[src/rtl/cpu_ctrl_pkg.sv]
// ---------------------------------------------------------------------------
// cpu_ctrl_pkg
// Shared definitions for the pipelined control decoder:
//   - opcode / funct encodings of the supported instruction subset
//   - ALUCntrl encodings
//   - ctrl_bundle_t : the registered control bits handed to execute
//   - state_t       : RUN / BUBBLE issue state
// ---------------------------------------------------------------------------
package cpu_ctrl_pkg;

    // Primary opcodes (Instr[31:26])
    localparam logic [5:0] OP_RTYPE = 6'b000000;
    localparam logic [5:0] OP_J     = 6'b000010;
    localparam logic [5:0] OP_BNE   = 6'b000101;
    localparam logic [5:0] OP_ADDI  = 6'b001000;
    localparam logic [5:0] OP_XORI  = 6'b001110;
    localparam logic [5:0] OP_LW    = 6'b100011;
    localparam logic [5:0] OP_SW    = 6'b101011;

    // R-type funct codes (Instr[5:0])
    localparam logic [5:0] FN_JR    = 6'b001000;
    localparam logic [5:0] FN_ADD   = 6'b100000;
    localparam logic [5:0] FN_SUB   = 6'b100010;
    localparam logic [5:0] FN_SLT   = 6'b101010;

    // ALUCntrl encodings
    localparam logic [1:0] ALU_ADD  = 2'b00;
    localparam logic [1:0] ALU_XOR  = 2'b01;
    localparam logic [1:0] ALU_SUB  = 2'b10;
    localparam logic [1:0] ALU_SLT  = 2'b11;

    // Issue state: BUBBLE lasts exactly one cycle after a load-use stall
    typedef enum logic [0:0] {
        ST_RUN    = 1'b0,
        ST_BUBBLE = 1'b1
    } state_t;

    // Control bits carried into the ID/EX register
    typedef struct packed {
        logic       reg_wr;
        logic       mem_wr;
        logic       mem_to_reg;
        logic       alu_src;
        logic       branch;
        logic       jump;
        logic       jr;
        logic       zero_ext;
        logic [1:0] alu_cntrl;
        logic       illegal;
    } ctrl_bundle_t;

    // All-inactive bundle, used for bubbles, flushes and reset
    localparam ctrl_bundle_t CTRL_NONE = '{
        reg_wr:     1'b0,
        mem_wr:     1'b0,
        mem_to_reg: 1'b0,
        alu_src:    1'b0,
        branch:     1'b0,
        jump:       1'b0,
        jr:         1'b0,
        zero_ext:   1'b0,
        alu_cntrl:  2'b00,
        illegal:    1'b0
    };

endpackage

[src/rtl/ctrl_decode.sv]
// ---------------------------------------------------------------------------
// ctrl_decode
// Purely combinational instruction decoder.
// Ports:
//   instr_i    [31:0]        instruction word
//   ctrl_o     ctrl_bundle_t decoded control bits (RegWr already masked for $0)
//   uses_rs_o                instruction reads Rs
//   uses_rt_o                instruction reads Rt
//   is_load_o                instruction is LW
//   rs_o, rt_o, wr_reg_o     register fields; unused ones are driven 0
//   imm_o      [IMM_W-1:0]   immediate (I-type only, else 0)
//   target_o   [TARGET_W-1:0] jump target (J only, else 0)
// ---------------------------------------------------------------------------
module ctrl_decode
    import cpu_ctrl_pkg::*;
#(
    parameter int REG_ADDR_W  = 5,
    parameter int IMM_W       = 16,
    parameter int TARGET_W    = 26,
    parameter int ENABLE_ADDI = 1
) (
    input  logic [31:0]           instr_i,
    output ctrl_bundle_t          ctrl_o,
    output logic                  uses_rs_o,
    output logic                  uses_rt_o,
    output logic                  is_load_o,
    output logic [REG_ADDR_W-1:0] rs_o,
    output logic [REG_ADDR_W-1:0] rt_o,
    output logic [REG_ADDR_W-1:0] wr_reg_o,
    output logic [IMM_W-1:0]      imm_o,
    output logic [TARGET_W-1:0]   target_o
);

    logic [5:0]            opcode_s;
    logic [5:0]            funct_s;
    logic [REG_ADDR_W-1:0] rs_f_s;
    logic [REG_ADDR_W-1:0] rt_f_s;
    logic [REG_ADDR_W-1:0] rd_f_s;

    ctrl_bundle_t base_s;
    logic         uses_rs_s;
    logic         uses_rt_s;
    logic         writes_rd_s;
    logic         writes_rt_s;
    logic         imm_en_s;
    logic         tgt_en_s;
    logic         load_s;

    assign opcode_s = instr_i[31:26];
    assign funct_s  = instr_i[5:0];
    assign rs_f_s   = instr_i[21 +: REG_ADDR_W];
    assign rt_f_s   = instr_i[16 +: REG_ADDR_W];
    assign rd_f_s   = instr_i[11 +: REG_ADDR_W];

    // Classify the instruction and raise its control bits and field usage
    always_comb begin
        base_s      = CTRL_NONE;
        uses_rs_s   = 1'b0;
        uses_rt_s   = 1'b0;
        writes_rd_s = 1'b0;
        writes_rt_s = 1'b0;
        imm_en_s    = 1'b0;
        tgt_en_s    = 1'b0;
        load_s      = 1'b0;
        case (opcode_s)
            OP_RTYPE: begin
                case (funct_s)
                    FN_ADD, FN_SUB, FN_SLT: begin
                        base_s.reg_wr = 1'b1;
                        uses_rs_s     = 1'b1;
                        uses_rt_s     = 1'b1;
                        writes_rd_s   = 1'b1;
                        if (funct_s == FN_SUB) begin
                            base_s.alu_cntrl = ALU_SUB;
                        end else if (funct_s == FN_SLT) begin
                            base_s.alu_cntrl = ALU_SLT;
                        end else begin
                            base_s.alu_cntrl = ALU_ADD;
                        end
                    end
                    FN_JR: begin
                        base_s.jump = 1'b1;
                        base_s.jr   = 1'b1;
                        uses_rs_s   = 1'b1;
                    end
                    default: begin
                        base_s.illegal = 1'b1;
                    end
                endcase
            end
            OP_LW: begin
                base_s.alu_src    = 1'b1;
                base_s.mem_to_reg = 1'b1;
                base_s.reg_wr     = 1'b1;
                base_s.alu_cntrl  = ALU_ADD;
                uses_rs_s         = 1'b1;
                writes_rt_s       = 1'b1;
                imm_en_s          = 1'b1;
                load_s            = 1'b1;
            end
            OP_SW: begin
                base_s.alu_src   = 1'b1;
                base_s.mem_wr    = 1'b1;
                base_s.alu_cntrl = ALU_ADD;
                uses_rs_s        = 1'b1;
                uses_rt_s        = 1'b1;
                imm_en_s         = 1'b1;
            end
            OP_BNE: begin
                base_s.branch    = 1'b1;
                base_s.alu_cntrl = ALU_SUB;
                uses_rs_s        = 1'b1;
                uses_rt_s        = 1'b1;
                imm_en_s         = 1'b1;
            end
            OP_XORI: begin
                base_s.alu_src   = 1'b1;
                base_s.zero_ext  = 1'b1;
                base_s.reg_wr    = 1'b1;
                base_s.alu_cntrl = ALU_XOR;
                uses_rs_s        = 1'b1;
                writes_rt_s      = 1'b1;
                imm_en_s         = 1'b1;
            end
            OP_ADDI: begin
                if (ENABLE_ADDI != 0) begin
                    base_s.alu_src   = 1'b1;
                    base_s.reg_wr    = 1'b1;
                    base_s.alu_cntrl = ALU_ADD;
                    uses_rs_s        = 1'b1;
                    writes_rt_s      = 1'b1;
                    imm_en_s         = 1'b1;
                end else begin
                    base_s.illegal = 1'b1;
                end
            end
            OP_J: begin
                base_s.jump = 1'b1;
                tgt_en_s    = 1'b1;
            end
            default: begin
                base_s.illegal = 1'b1;
            end
        endcase
    end

    // Steer register/immediate/target fields (unused ones read 0) and mask writes to $0
    always_comb begin
        ctrl_o    = base_s;
        uses_rs_o = uses_rs_s;
        uses_rt_o = uses_rt_s;
        is_load_o = load_s;
        if (writes_rd_s) begin
            wr_reg_o = rd_f_s;
        end else if (writes_rt_s) begin
            wr_reg_o = rt_f_s;
        end else begin
            wr_reg_o = '0;
        end
        if (wr_reg_o == '0) begin
            ctrl_o.reg_wr = 1'b0;
        end else begin
            ctrl_o.reg_wr = base_s.reg_wr;
        end
        rs_o     = uses_rs_s ? rs_f_s : '0;
        rt_o     = (uses_rt_s || writes_rt_s) ? rt_f_s : '0;
        imm_o    = imm_en_s ? instr_i[0 +: IMM_W] : '0;
        target_o = tgt_en_s ? instr_i[0 +: TARGET_W] : '0;
    end

endmodule

[src/rtl/pipelined_control.sv]
// ---------------------------------------------------------------------------
// pipelined_control
// Decode stage with ID/EX output register, load-use bubble insertion,
// valid/ready handshakes on both sides, and flush on redirect.
// Ports:
//   clk, reset            clock, synchronous active-high reset
//   InstrValid/Instr      instruction offered by fetch
//   InstrReady            combinational accept (valid && ready at the edge)
//   Flush                 drop the held bundle and hazard state
//   ExReady               execute takes the bundle this cycle
//   OutValid              registered bundle below is valid
//   RegWr..ZeroExt        registered control bits
//   ALUCntrl              00 add, 01 xor, 10 sub, 11 slt
//   Rs, Rt, WriteRegister registered register addresses
//   Imm16, TargetInstr    registered immediate and jump target
//   Illegal               registered undecodable flag
// ---------------------------------------------------------------------------
module pipelined_control
    import cpu_ctrl_pkg::*;
#(
    parameter int REG_ADDR_W  = 5,
    parameter int IMM_W       = 16,
    parameter int TARGET_W    = 26,
    parameter int ENABLE_ADDI = 1,
    parameter int HAZARD_EN   = 1
) (
    input  logic                  clk,
    input  logic                  reset,
    input  logic                  InstrValid,
    input  logic [31:0]           Instr,
    output logic                  InstrReady,
    input  logic                  Flush,
    input  logic                  ExReady,
    output logic                  OutValid,
    output logic                  RegWr,
    output logic                  MemWr,
    output logic                  MemToReg,
    output logic                  ALUSrc,
    output logic                  Branch,
    output logic                  Jump,
    output logic                  JR,
    output logic                  ZeroExt,
    output logic [1:0]            ALUCntrl,
    output logic [REG_ADDR_W-1:0] Rs,
    output logic [REG_ADDR_W-1:0] Rt,
    output logic [REG_ADDR_W-1:0] WriteRegister,
    output logic [IMM_W-1:0]      Imm16,
    output logic [TARGET_W-1:0]   TargetInstr,
    output logic                  Illegal
);

    // Decoder outputs
    ctrl_bundle_t          dec_ctrl_s;
    logic                  dec_uses_rs_s;
    logic                  dec_uses_rt_s;
    logic                  dec_is_load_s;
    logic [REG_ADDR_W-1:0] dec_rs_s;
    logic [REG_ADDR_W-1:0] dec_rt_s;
    logic [REG_ADDR_W-1:0] dec_wr_s;
    logic [IMM_W-1:0]      dec_imm_s;
    logic [TARGET_W-1:0]   dec_tgt_s;

    // Registered state
    state_t                state_q;
    logic                  out_valid_q;
    ctrl_bundle_t          ctrl_q;
    logic [REG_ADDR_W-1:0] rs_q;
    logic [REG_ADDR_W-1:0] rt_q;
    logic [REG_ADDR_W-1:0] wr_q;
    logic [IMM_W-1:0]      imm_q;
    logic [TARGET_W-1:0]   tgt_q;
    logic                  ld_pend_q;
    logic [REG_ADDR_W-1:0] ld_reg_q;

    // Handshake terms
    logic stall_s;
    logic hazard_s;
    logic ready_s;
    logic accept_s;

    ctrl_decode #(
        .REG_ADDR_W  (REG_ADDR_W),
        .IMM_W       (IMM_W),
        .TARGET_W    (TARGET_W),
        .ENABLE_ADDI (ENABLE_ADDI)
    ) u_decode (
        .instr_i   (Instr),
        .ctrl_o    (dec_ctrl_s),
        .uses_rs_o (dec_uses_rs_s),
        .uses_rt_o (dec_uses_rt_s),
        .is_load_o (dec_is_load_s),
        .rs_o      (dec_rs_s),
        .rt_o      (dec_rt_s),
        .wr_reg_o  (dec_wr_s),
        .imm_o     (dec_imm_s),
        .target_o  (dec_tgt_s)
    );

    // Held bundle not yet taken by execute
    assign stall_s = out_valid_q && !ExReady;

    // Load-use: the offered instruction reads the register the previous LW writes.
    // LdPend is always clear in BUBBLE; the state term just makes that explicit.
    always_comb begin
        if ((HAZARD_EN != 0) && (state_q == ST_RUN) && ld_pend_q && InstrValid) begin
            hazard_s = (dec_uses_rs_s && (dec_rs_s == ld_reg_q)) ||
                       (dec_uses_rt_s && (dec_rt_s == ld_reg_q));
        end else begin
            hazard_s = 1'b0;
        end
    end

    assign ready_s    = !reset && !Flush && !stall_s && !hazard_s;
    assign accept_s   = InstrValid && ready_s;
    assign InstrReady = ready_s;

    // ID/EX register, load-pending tracker and RUN/BUBBLE state.
    // Reset and Flush both return to an empty RUN stage; backpressure freezes
    // everything; otherwise the register takes the accepted instruction or a
    // zeroed, invalid bundle (bubble or idle fetch).
    always_ff @(posedge clk) begin
        if (reset || Flush) begin
            state_q     <= ST_RUN;
            out_valid_q <= 1'b0;
            ctrl_q      <= CTRL_NONE;
            rs_q        <= '0;
            rt_q        <= '0;
            wr_q        <= '0;
            imm_q       <= '0;
            tgt_q       <= '0;
            ld_pend_q   <= 1'b0;
            ld_reg_q    <= '0;
        end else if (stall_s) begin
            state_q     <= state_q;
            out_valid_q <= out_valid_q;
            ctrl_q      <= ctrl_q;
            rs_q        <= rs_q;
            rt_q        <= rt_q;
            wr_q        <= wr_q;
            imm_q       <= imm_q;
            tgt_q       <= tgt_q;
            ld_pend_q   <= ld_pend_q;
            ld_reg_q    <= ld_reg_q;
        end else if (accept_s) begin
            state_q     <= ST_RUN;
            out_valid_q <= 1'b1;
            ctrl_q      <= dec_ctrl_s;
            rs_q        <= dec_rs_s;
            rt_q        <= dec_rt_s;
            wr_q        <= dec_wr_s;
            imm_q       <= dec_imm_s;
            tgt_q       <= dec_tgt_s;
            // A load into $0 can never be consumed, so it does not arm the tracker
            ld_pend_q   <= dec_is_load_s && (dec_rt_s != '0);
            ld_reg_q    <= dec_rt_s;
        end else begin
            // Bubble or idle: an idle cycle keeps LdPend, a bubble consumes it
            state_q     <= hazard_s ? ST_BUBBLE : ST_RUN;
            out_valid_q <= 1'b0;
            ctrl_q      <= CTRL_NONE;
            rs_q        <= '0;
            rt_q        <= '0;
            wr_q        <= '0;
            imm_q       <= '0;
            tgt_q       <= '0;
            ld_pend_q   <= hazard_s ? 1'b0 : ld_pend_q;
            ld_reg_q    <= ld_reg_q;
        end
    end

    assign OutValid      = out_valid_q;
    assign RegWr         = ctrl_q.reg_wr;
    assign MemWr         = ctrl_q.mem_wr;
    assign MemToReg      = ctrl_q.mem_to_reg;
    assign ALUSrc        = ctrl_q.alu_src;
    assign Branch        = ctrl_q.branch;
    assign Jump          = ctrl_q.jump;
    assign JR            = ctrl_q.jr;
    assign ZeroExt       = ctrl_q.zero_ext;
    assign ALUCntrl      = ctrl_q.alu_cntrl;
    assign Illegal       = ctrl_q.illegal;
    assign Rs            = rs_q;
    assign Rt            = rt_q;
    assign WriteRegister = wr_q;
    assign Imm16         = imm_q;
    assign TargetInstr   = tgt_q;

endmodule

[config.mk]
export PLATFORM = ihp-sg13g2
export DESIGN_NAME = pipelined_control
export DESIGN_NICKNAME = d
export VERILOG_FILES = /design/src/rtl/cpu_ctrl_pkg.sv /design/src/rtl/ctrl_decode.sv /design/src/rtl/pipelined_control.sv
export SDC_FILE = /design/constraint.sdc
export NUM_CORES = 1
export LEC_CHECK = 0
export BUFFER_PORTS_ARGS = -buffer_cell sg13g2_buf_2
export CORE_MARGIN = 35
export CORE_UTILIZATION = 59
export CTS_CLUSTER_DIAMETER = 50
export DETAILED_ROUTE_END_ITERATION = 10
export GPL_TIMING_DRIVEN = 0
export PLACE_DENSITY_LB_ADDON = 0.1
export SETUP_SLACK_MARGIN = 0.4
export SLEW_MARGIN = 20
export SYNTH_ARGS = -nofsm -noshare
export SYNTH_HDL_FRONTEND = slang
export SYNTH_HIERARCHICAL = 1
export SYNTH_SLANG_ARGS = --single-unit
[constraint.sdc]
create_clock -name clk -period 2.8 [get_ports clk]
set_input_delay 0.28 -clock clk [delete_from_list [all_inputs] [get_ports clk]]
set_output_delay 0.28 -clock clk [all_outputs]
set_load 0.05 [all_outputs]
==> flow_summary.yaml, run 1 <==
cells_and_area:
  final_nets: 740
  final_common_cell: "buf_2"
  insertedDiodeCount: 0
  layout_common_cells: "buf_2, inv_1, nand2_1"
  drive_above_1_share_pct: 22.84
  syn2layout_area_growth_pct: 29.67
pwr:
  power.total_mw: 2.315
  leakagePower_nw: 201.2
  power.density_nw_per_um2: 244.1
  switchingPower_mw: 0.3571
  pwr-share-comb_pct: 5.4
  switching_share_pct: 15.43
  peakVddDrop_mv: 3.798
  clock_power_share_pct: 30.9
  p_seq_share_pct: 63.7
  cell_internal_pwr_mw: 1.958
grt:
  antenna_found_initial: 0
  grt_pass1_wl_mm: 26.60
  grt-ovfl-total: 0
  track_usage_pct: 7.130
  grt_start_max_net_pins: 17
  grt_pass1_vias: 3657
route:
  wirelength_mm: 17.61
  first_pass_iters: 4
  via_per_inst: 5.077
  route.detailed.drc: 0
  num_vias: 3579
  ant_nets: 0
  drt_first_iter_violations: 230
  routedWlPerCell_um: 24.97
sta:
  setup_viol: 0
  slew_violations: 0
  setup_tns_ns: 0
  min_period_ns: 2.243
  slew_headroom_pct: 86.55
  tightest_slew_ns: 0.3372
  finalHoldViolCount: 0
  rsz0062_at_grt: "no"
  period_share_pct: 80.11
  drv_fanout: 1
  skew_ns: 0.002779
  max_freq_mhz: 445.8
clocking:
  root_buffer: "buf_4"
  tritoncts: "done"
  clk_latency_ns: 0.32
  cts_buffer_depth: 2
  cts_buffers: 17
  ctsHoldBuffers: 0
  clk_pin_slew_ns: 0.03
  cts_max_level: 4
  cts.sinks: 76
worst_setup_path:
  r2r-start: "ld_pend_q"
  worstPathRequired_ns: 2.99
  r2r_cells: 10
  worstSetupPathType: "in2reg"
  cp.arrival_ns: 2.43
  end_kind: "register"
  crit_fanout: 8
  cp-start-kind: "input pin"
  r2r_slack_ns: 1.21
  cp-startpoint: "Instr[27]"
  r2r-end: "TargetInstr[7]"
floorplanning:
  n_tap_cell: 0
  coreArea_um2: 11740
  ios: 107
  fp.dieH_um: 181.3
  rows: 28
  start_util_pct: 62.32
  dieArea_um2: 32880
  die_x_um: 181.3
min_path:
  hold_path_startpoint: "InstrValid"
  worstHoldEndpoint: "OutValid"
  hp-class: "in2reg"
  hold_path_depth: 3
yosys:
  synthCells: 476
  syn_area_per_cell_um2: 15.37
  synth-seq-cells: 76
  synth-main-ff-cell: "dfrbpq_1"
  synth_area_um2: 7314
  synth_seq_area_share_pct: 50.91
  yosysUniqueCellTypes: 34
  yosys_warnings: 4
outcome:
  status: "finished, violations left"
  violations: "fanout limit"
placement:
  detailed_place_hpwl_mm: 14.44
  gp_congestion: 0.5444
  port-buffer-count: 106
run:
  drv_cap: 0
-- critical path, stage by stage --
cell	delay, ns
buf_2	0.10
xnor2_1	0.13
nand2_1	0.09
a221oi_1	0.16
buf_4	0.14
buf_4	0.12
nor2_2	0.09
nor2_2	0.13
xor2_1	0.16
nor3_1	0.07
and4_1	0.09
or4_1	0.22
buf_8	0.10
buf_16	0.08
buf_2	0.15
buf_16	0.11
buf_2	0.12
o21ai_1	0.10
-- flip-flops by register name (all words and copies together), names as in the netlist, 2 cells and up --
name / cells
ALUCntrl: 2
Imm16: 16
Rs: 5
Rt: 5
TargetInstr: 26
WriteRegister: 5
ld_reg_q: 5
-- stage by stage --
step                      util, %  area, um2  setup WS, ns  hold WS, ns  instances
after floorplan                 -       7858        0.9158       0.2969        551
after global placement      75.15       8820        0.5201       0.2697        657
after detailed placement    76.39       8965       -0.1329       0.2761        677
after CTS                   80.01       9390        0.4131       0.1558        698
after global routing        80.81       9484        0.4206       0.1614        705
final                       80.81       9484        0.5569       0.1667        705
-- metal layers --
layer	vias up	wire length (um)	global-route usage, %
Metal2	1550	10100	19.35
Metal5	-	29	0
Metal3	99	6826	10.15
Metal4	2	648	0
Metal1	1928	-	-
-- logic make-up (layout without fill, tap and decap cells) --
family	Yosys count	in the layout	share of synthesized area (%)
xor+xnor	13	13	2.580
simple gates	194	194	22.95
buf+inv	102	256	11.54
other cells	1	76	0.09923
compound gates	85	85	10.69
mux	5	5	1.240
flops	76	76	50.91
-- cell type report --
type,count,area (um2)
plain buffers,23,413.7
clock buffers,17,391.9
clock inverters,4,21.77
fillers,505,2252
inverters,79,430.0
multi-input cells,297,2776
flip-flops and latches,76,3723
tie cells,76,551.6
repair buffers,133,1176
-- Yosys cell counts (2+ instances only) --
master | instances | area, um2
nand2_1 | 80 | 580.6
inv_1 | 79 | 430.0
o21ai_1 | 78 | 707.6
dfrbpq_1 | 76 | 3723
and2_1 | 50 | 453.6
nor2_1 | 16 | 116.1
nor2b_1 | 12 | 108.9
buf_8 | 7 | 165.1
nor3_1 | 7 | 63.50
xnor2_1 | 7 | 101.6
buf_1 | 6 | 43.55
buf_2 | 6 | 54.43
xor2_1 | 6 | 87.09
mux2_1 | 5 | 90.72
and4_1 | 4 | 58.06
nand3_1 | 4 | 36.29
nor2_2 | 4 | 43.55
a21oi_1 | 3 | 27.22
a22oi_1 | 3 | 32.55
buf_16 | 3 | 136.1
or2_1 | 3 | 27.22
or4_1 | 3 | 43.55
and3_1 | 2 | 25.40
nor4_1 | 2 | 21.77
-- worst max path at each step --
| stage | to | cells past startpoint | slack, ns |
|---|---|---|---|
| floorplan | ALUCntrl[0] | 13 | 0.92 |
| global placement | InstrReady | 11 | 0.52 |
| detailed placement | TargetInstr[8] | 18 | -0.13 |
| CTS | TargetInstr[7] | 16 | 0.41 |
| global route | InstrReady | 13 | 0.42 |
| finish | TargetInstr[7] | 18 | 0.56 |
-- power by group through the flow --
stage | clock network (mW) | registers (mW) | logic (mW)
4_1_cts | 0.733 | 1.47 | 0.119
3_3_place_gp | 0 | 1.49 | 0.111
3_5_place_dp | 0 | 1.49 | 0.117
6_report | 0.716 | 1.47 | 0.124
2_1_floorplan | 0 | 1.50 | 0.0662
5_1_grt | 0.769 | 1.47 | 0.136
-- timing repair --
action | in CTS | in global routing
resized for setup | 4 | 12
pin swaps | 0 | 7
setup buffers | 0 | 7
gates cloned | 0 | 0
endpoints found under the setup margin | 17 | 17
No activity file was read; power rests on OpenSTA's default activity.
==> run 2: changes to the inputs <==
Settings changed: CORE_UTILIZATION 59 to 54.
Clock period 2.8 ns to 2.1 ns, I/O delays scaled along.
==> run 2 against run 1 <==
- the flow finishes with violations (fanout limit, setup timing)
- die area grew 5.6%
- via count rose by 17%
- core utilization rose by 0.88 points
- critical path depth down 3
- final cell count rose by 9.6%
- clock power rose by 35%
- sequential power up 34%
- critical path type is now in2out
- critical endpoint is now InstrReady
- largest power group unchanged
==> flow_summary.yaml, run 2 (synthesis gave the netlist of run 1 again) <==
sta:
  fin_ws_ns: -0.01205
  slew_headroom_pct: 84.68
  max_freq_mhz: 473.5
  skew_ns: 0.004897
  tightest_slew_ns: 0.3841
  min_period_ns: 2.112
  slew_violations: 0
  drv_fanout: 1
  period_share_pct: 100.6
  finalHoldViolCount: 0
  setup_viol: 1
  rsz0062_at_grt: "yes"
grt:
  track_usage_pct: 7.792
  grt_pass1_wl_mm: 29.66
  grt_start_max_net_pins: 17
  grt-ovfl-total: 0
  antenna_found_initial: 0
  grt_pass1_vias: 4034
outcome:
  violations: "fanout limit, setup timing"
  status: "finished, violations left"
worst_setup_path:
  crit_fanout: 5
  worstSetupPathType: "in2out"
  cp-start-kind: "input pin"
  cp.arrival_ns: 1.90
  end_kind: "output pin"
  worstPathRequired_ns: 1.89
route:
  routedWlPerCell_um: 26.64
  routed-wl-metal3_mm: 7.984
  route.detailed.drc: 0
  wl_metal2_mm: 11.30
  ant_nets: 0
  wirelength_mm: 20.59
  via_per_inst: 5.423
  num_vias: 4192
  dr_wl_metal4_mm: 1.261
  first_pass_iters: 4
  drt_first_iter_violations: 241
floorplanning:
  ios: 107
  fp.dieH_um: 186.4
  rows: 30
  die_x_um: 186.4
  dieArea_um2: 34740
  start_util_pct: 55.52
  n_tap_cell: 0
  coreArea_um2: 13170
cells_and_area:
  final_nets: 808
  stdcell_count: 773
  multi_input_area_um2: 2807
  seq_area_um2: 3723
  insertedDiodeCount: 0
  largest_reg_flops: 26
  layout_common_cells: "buf_2, inv_1, nand2_1, o21ai_1"
  drive_above_1_share_pct: 26.00
  final_common_cell: "buf_2"
  fillers: 506
  syn2layout_area_growth_pct: 47.13
placement:
  detailed_place_hpwl_mm: 14.41
  place_inst: 677
  gp_congestion: 0.5119
  port-buffer-count: 106
pwr:
  power.density_nw_per_um2: 295.7
  leakagePower_nw: 245.4
  peakVddDrop_mv: 6.220
  switchingPower_mw: 0.5082
  switching_share_pct: 15.97
  clock_power_share_pct: 30.4
  p_seq_share_pct: 61.8
  power.total_mw: 3.182
  pwr-share-comb_pct: 7.8
  cell_internal_pwr_mw: 2.674
clocking:
  clk_pin_slew_ns: 0.03
  clk_latency_ns: 0.33
  cts.sinks: 76
  cts_max_level: 4
  cts_buffer_depth: 2
  tritoncts: "done"
  cts_buffers: 17
  root_buffer: "buf_4"
run:
  drv_cap: 0
min_path:
  hp-class: "in2reg"
run 2: cell types whose count changed in the layout (fill, tap and decap cells not counted), sizes merged:
cell and delta:
buf +68
run 2: what timing repair did:
item                       in CTS  in global routing
hold buffers                    0                  0
resized for setup              73                 22
setup endpoints to repair      77                 74
setup buffers                  58                 17
pin swaps                      32                 19
hold endpoints to repair        0                  0
run 2: path summary, 6_finish.rpt:
| check | cells past startpoint | slack [ns] | to | start |
|---|---|---|---|---|
| hold reg to reg | 2 | 0.28 | TargetInstr[8] | TargetInstr[8] |
| setup / recovery | 15 | -0.01 | InstrReady | Instr[31] |
| hold / removal | 3 | 0.1 | OutValid | InstrValid |
| setup reg to reg | 8 | 0.47 | TargetInstr[7] | OutValid |
run 2: critical path, cell delays in order:
cell      delay, ns
buf_16         0.05
nor2b_2        0.11
nand2_2        0.07
a221oi_1       0.18
buf_4          0.16
buf_16         0.07
buf_2          0.09
buf_16         0.08
nor2_2         0.07
nor2_2         0.10
xor2_1         0.19
nor3_1         0.08
a22oi_1        0.14
and3_2         0.18
buf_8          0.10
run 2: power by group through the flow:
stage / Sequential, mW / Combinational [mW] / Clock, mW
detailed placement: 1.99 / 0.160 / 0
finish: 1.97 / 0.249 / 0.967
global route: 1.96 / 0.264 / 1.04
global placement: 1.99 / 0.152 / 0
CTS: 1.97 / 0.228 / 0.979
floorplan: 1.99 / 0.0904 / 0
run 2: metal layers:
metal   up-vias  track usage, %  part of all wire, %
Metal5        -               0                 0.22
Metal3      223           10.71                   39
Metal4        9          0.2558                  6.1
Metal1     2071               -                    -
Metal2     1889           21.39                   55
run 2: cell type report:
| class | count | share of cell area [%] |
|---|---|---|
| clock buffers | 17 | 3.642 |
| plain buffers | 23 | 4.704 |
| clock inverters | 4 | 0.2023 |
| multi-input cells | 297 | 26.08 |
| flip-flops and latches | 76 | 34.60 |
| repair buffers | 201 | 21.63 |
| inverters | 79 | 4.013 |
| tie cells | 76 | 5.126 |
run 2: metrics by stage:
stage | area [um2] | setup slack (ns) | utilization (%) | TNS, ns | hold slack (ns)
detailed placement | 8987 | -0.7182 | 68.22 | -28.46 | 0.2752
global route | 10760 | -0.1024 | 81.69 | -1.315 | 0.08025
CTS | 10540 | 0.2116 | 80.03 | 0 | 0.07725
global placement | 8842 | -0.04350 | 67.12 | -0.4130 | 0.2701
finish | 10760 | -0.01205 | 81.69 | -0.01205 | 0.09543
floorplan | 7880 | 0.3466 | - | 0 | 0.2969
==> run 3: changes to the inputs <==
Settings changed: CORE_UTILIZATION 54 to 53, SYNTH_HIERARCHICAL 1 to unset.
==> run 3 against run 2 <==
- the run ends with fanout limit unresolved
- design area is 21% lower
- clock power fell by 0.9%
- first-iteration DRC count decreased by 37%
- final cell count down 24%
- total power down 3.1%
==> flow_summary.yaml, run 3 <==
placement:
  place_area_um2: 8050
  port-buffer-count: 106
  place_inst: 567
  gp_congestion: 0.5236
  detailed_place_hpwl_mm: 13.78
yosys:
  synth_compound_gate_area_share_pct: 15.61
  synthCells: 369
  synth_comb_area_leader: "simple AND/OR/NAND/NOR gates"
  netlist.area_leader.share_pct: 57.99
  yosys-top-cells-area: "dfrbpq_1, o21ai_1, nand2_1, a22oi_1, a21o_1"
  synth_area_um2: 6421
  yosys_warnings: 1
  synth_common_cells: "dfrbpq_1, nand2_1, o21ai_1"
  synthSimpleGateAreaFrac_pct: 18.28
  synth-seq-cells: 76
  syn_area_per_cell_um2: 17.40
  synth_xor_area_share_pct: 2.487
  synth-main-ff-cell: "dfrbpq_1"
  synthMuxAreaShare_pct: 0
  yosysUniqueCellTypes: 31
  yosysMostFrequentCell: "dfrbpq_1"
  synth_seq_area_share_pct: 57.99
  synth_largest_area_cell: "dfrbpq_1"
cells_and_area:
  final_nets: 624
  postLayoutCellArea_um2: 8515
  stdcell_count: 589
  layout_common_cells: "buf_2, dfrbpq_1, tiehi"
  syn2layout_area_growth_pct: 32.61
  drive_above_1_share_pct: 24.45
  largest_reg_flops: 26
  final_common_cell: "buf_2"
  insertedDiodeCount: 0
route:
  num_vias: 3155
  first_pass_iters: 4
  route.detailed.drc: 0
  via_per_inst: 5.357
  wl_metal2_mm: 8.625
  wirelength_mm: 16.54
  routedWlPerCell_um: 28.08
  drt_first_iter_violations: 151
  ant_nets: 0
  routed-wl-metal3_mm: 7.418
  dr_wl_metal4_um: 493
worst_setup_path:
  cp-start-kind: "input pin"
  worstPathRequired_ns: 1.89
  critPathCapture: "InstrReady"
  r2r_cells: 10
  crit_fanout: 8
  worstSetupPathType: "in2out"
  cp-startpoint: "Instr[27]"
  r2r_slack_ns: 0.52
  end_kind: "output pin"
  r2r-start: "ld_reg_q[0]"
  r2r-end: "Imm16[2]"
  cp.arrival_ns: 1.42
floorplanning:
  n_tap_cell: 0
  die_x_um: 180.1
  coreArea_um2: 11630
  fp.dieH_um: 180.1
  start_util_pct: 55.19
  rows: 28
  ios: 107
  dieArea_um2: 32430
pwr:
  pwr-share-comb_pct: 5.1
  cell_internal_pwr_mw: 2.601
  switchingPower_mw: 0.4835
  leakagePower_nw: 241.4
  peakVddDrop_mv: 3.136
  switching_share_pct: 15.67
  power.density_nw_per_um2: 362.3
  clock_power_share_pct: 31.1
  p_seq_share_pct: 63.9
clocking:
  cts.sinks: 76
  cts_buffers: 17
  clk_latency_ns: 0.34
  cts_buffer_depth: 2
  clk_pin_slew_ns: 0.03
  root_buffer: "buf_4"
  cts_max_level: 4
  tritoncts: "done"
  ctsHoldBuffers: 0
sta:
  rsz0062_at_grt: "no"
  period_share_pct: 77.38
  drv_fanout: 1
  finalHoldViolCount: 0
  max_freq_mhz: 615.4
  setup_viol: 0
  skew_ns: 0.006180
  min_period_ns: 1.625
  slew_headroom_pct: 86.15
  setup_tns_ns: 0
  tightest_slew_ns: 0.3474
  slew_violations: 0
grt:
  grt_start_max_net_pins: 17
  track_usage_pct: 6.678
  grt-ovfl-total: 0
  grt_pass1_wl_mm: 24.00
  grt_pass1_vias: 3273
  antenna_found_initial: 0
outcome:
  violations: "fanout limit"
  status: "finished, violations left"
min_path:
  hp-class: "in2reg"
run:
  drv_cap: 0
run 3: cell count changes in the layout (fill, tap and decap cells not counted), sizes merged, moves of 10 or more:
cell / change
a21o: +14
and2: -36
nand3: +15
inv: -56
nand2: -30
a21oi: +10
nand2b: +11
buf: -76
a22oi: +24
o21ai: -34
run 3: layout make-up:
class	count	area (um2)
clock buffers	17	391.9
multi-input cells	245	2361
fillers	553	3119
clock inverters	4	21.77
repair buffers	124	1112
inverters	23	125.2
tie cells	76	551.6
plain buffers	24	228.6
flip-flops and latches	76	3723
run 3: stage by stage:
stage          util, %  power (mW)  hold slack, ns  setup WS (ns)
2_1_floorplan        -       2.074          0.2949         0.6674
3_3_place_gp     68.14       2.134          0.2713         0.3242
3_5_place_dp     69.20       2.142          0.2752        0.08542
4_1_cts          72.75       3.099         0.04395         0.3961
5_1_grt          73.19       3.164         0.03971         0.3897
6_report         73.19       3.085         0.05708         0.4749
run 3: worst min path at each step:
stage | from | end | slack [ns] | cells past startpoint
finish | Instr[7] | Imm16[7] | 0.06 | 3
global route | Instr[21] | Rs[0] | 0.04 | 3
CTS | Instr[10] | Imm16[10] | 0.04 | 3
detailed placement | Imm16[7] | Imm16[7] | 0.28 | 2
global placement | Rs[3] | Rs[3] | 0.27 | 2
floorplan | state_q | state_q | 0.29 | 2
run 3: kinds of logic after synthesis:
kind of cell | Yosys count
AO/OA/AOI/OAI | 99
XOR/XNOR | 11
buffers and inverters | 47
flip-flops | 76
other | 1
AND/OR/NAND/NOR | 135
run 3: repair_timing:
| item | 4_1_cts | 5_1_grt |
|---|---|---|
| pin swaps | 0 | 0 |
| setup buffers | 0 | 1 |
| gates resized for setup | 0 | 9 |
| endpoints found under the setup margin | 1 | 28 |
run 3: per-layer routing:
| metal | vias to the layer above | GRT usage (%) | part of all wire [%] |
|---|---|---|---|
| Metal1 | 1679 | - | - |
| Metal2 | 1422 | 16.31 | 52 |
| Metal3 | 54 | 10.95 | 45 |
| Metal4 | 0 | 0 | 3.0 |
| Metal5 | - | 0 | 0 |
run 3: power groups by stage:
stage          Combinational (mW)  Clock, mW  Sequential (mW)
2_1_floorplan              0.0730          0             2.00
3_5_place_dp                0.152          0             1.99
3_3_place_gp                0.144          0             1.99
6_report                    0.157      0.958             1.97
4_1_cts                     0.152      0.978             1.97
5_1_grt                     0.171       1.02             1.97
run 3: critical path, stage by stage:
cell,delay (ns)
buf_2,0.09
nor4_2,0.15
nand3_1,0.20
nor2_2,0.22
o21ai_1,0.11
buf_4,0.10
a21oi_2,0.11
a21oi_1,0.09
buf_4,0.12
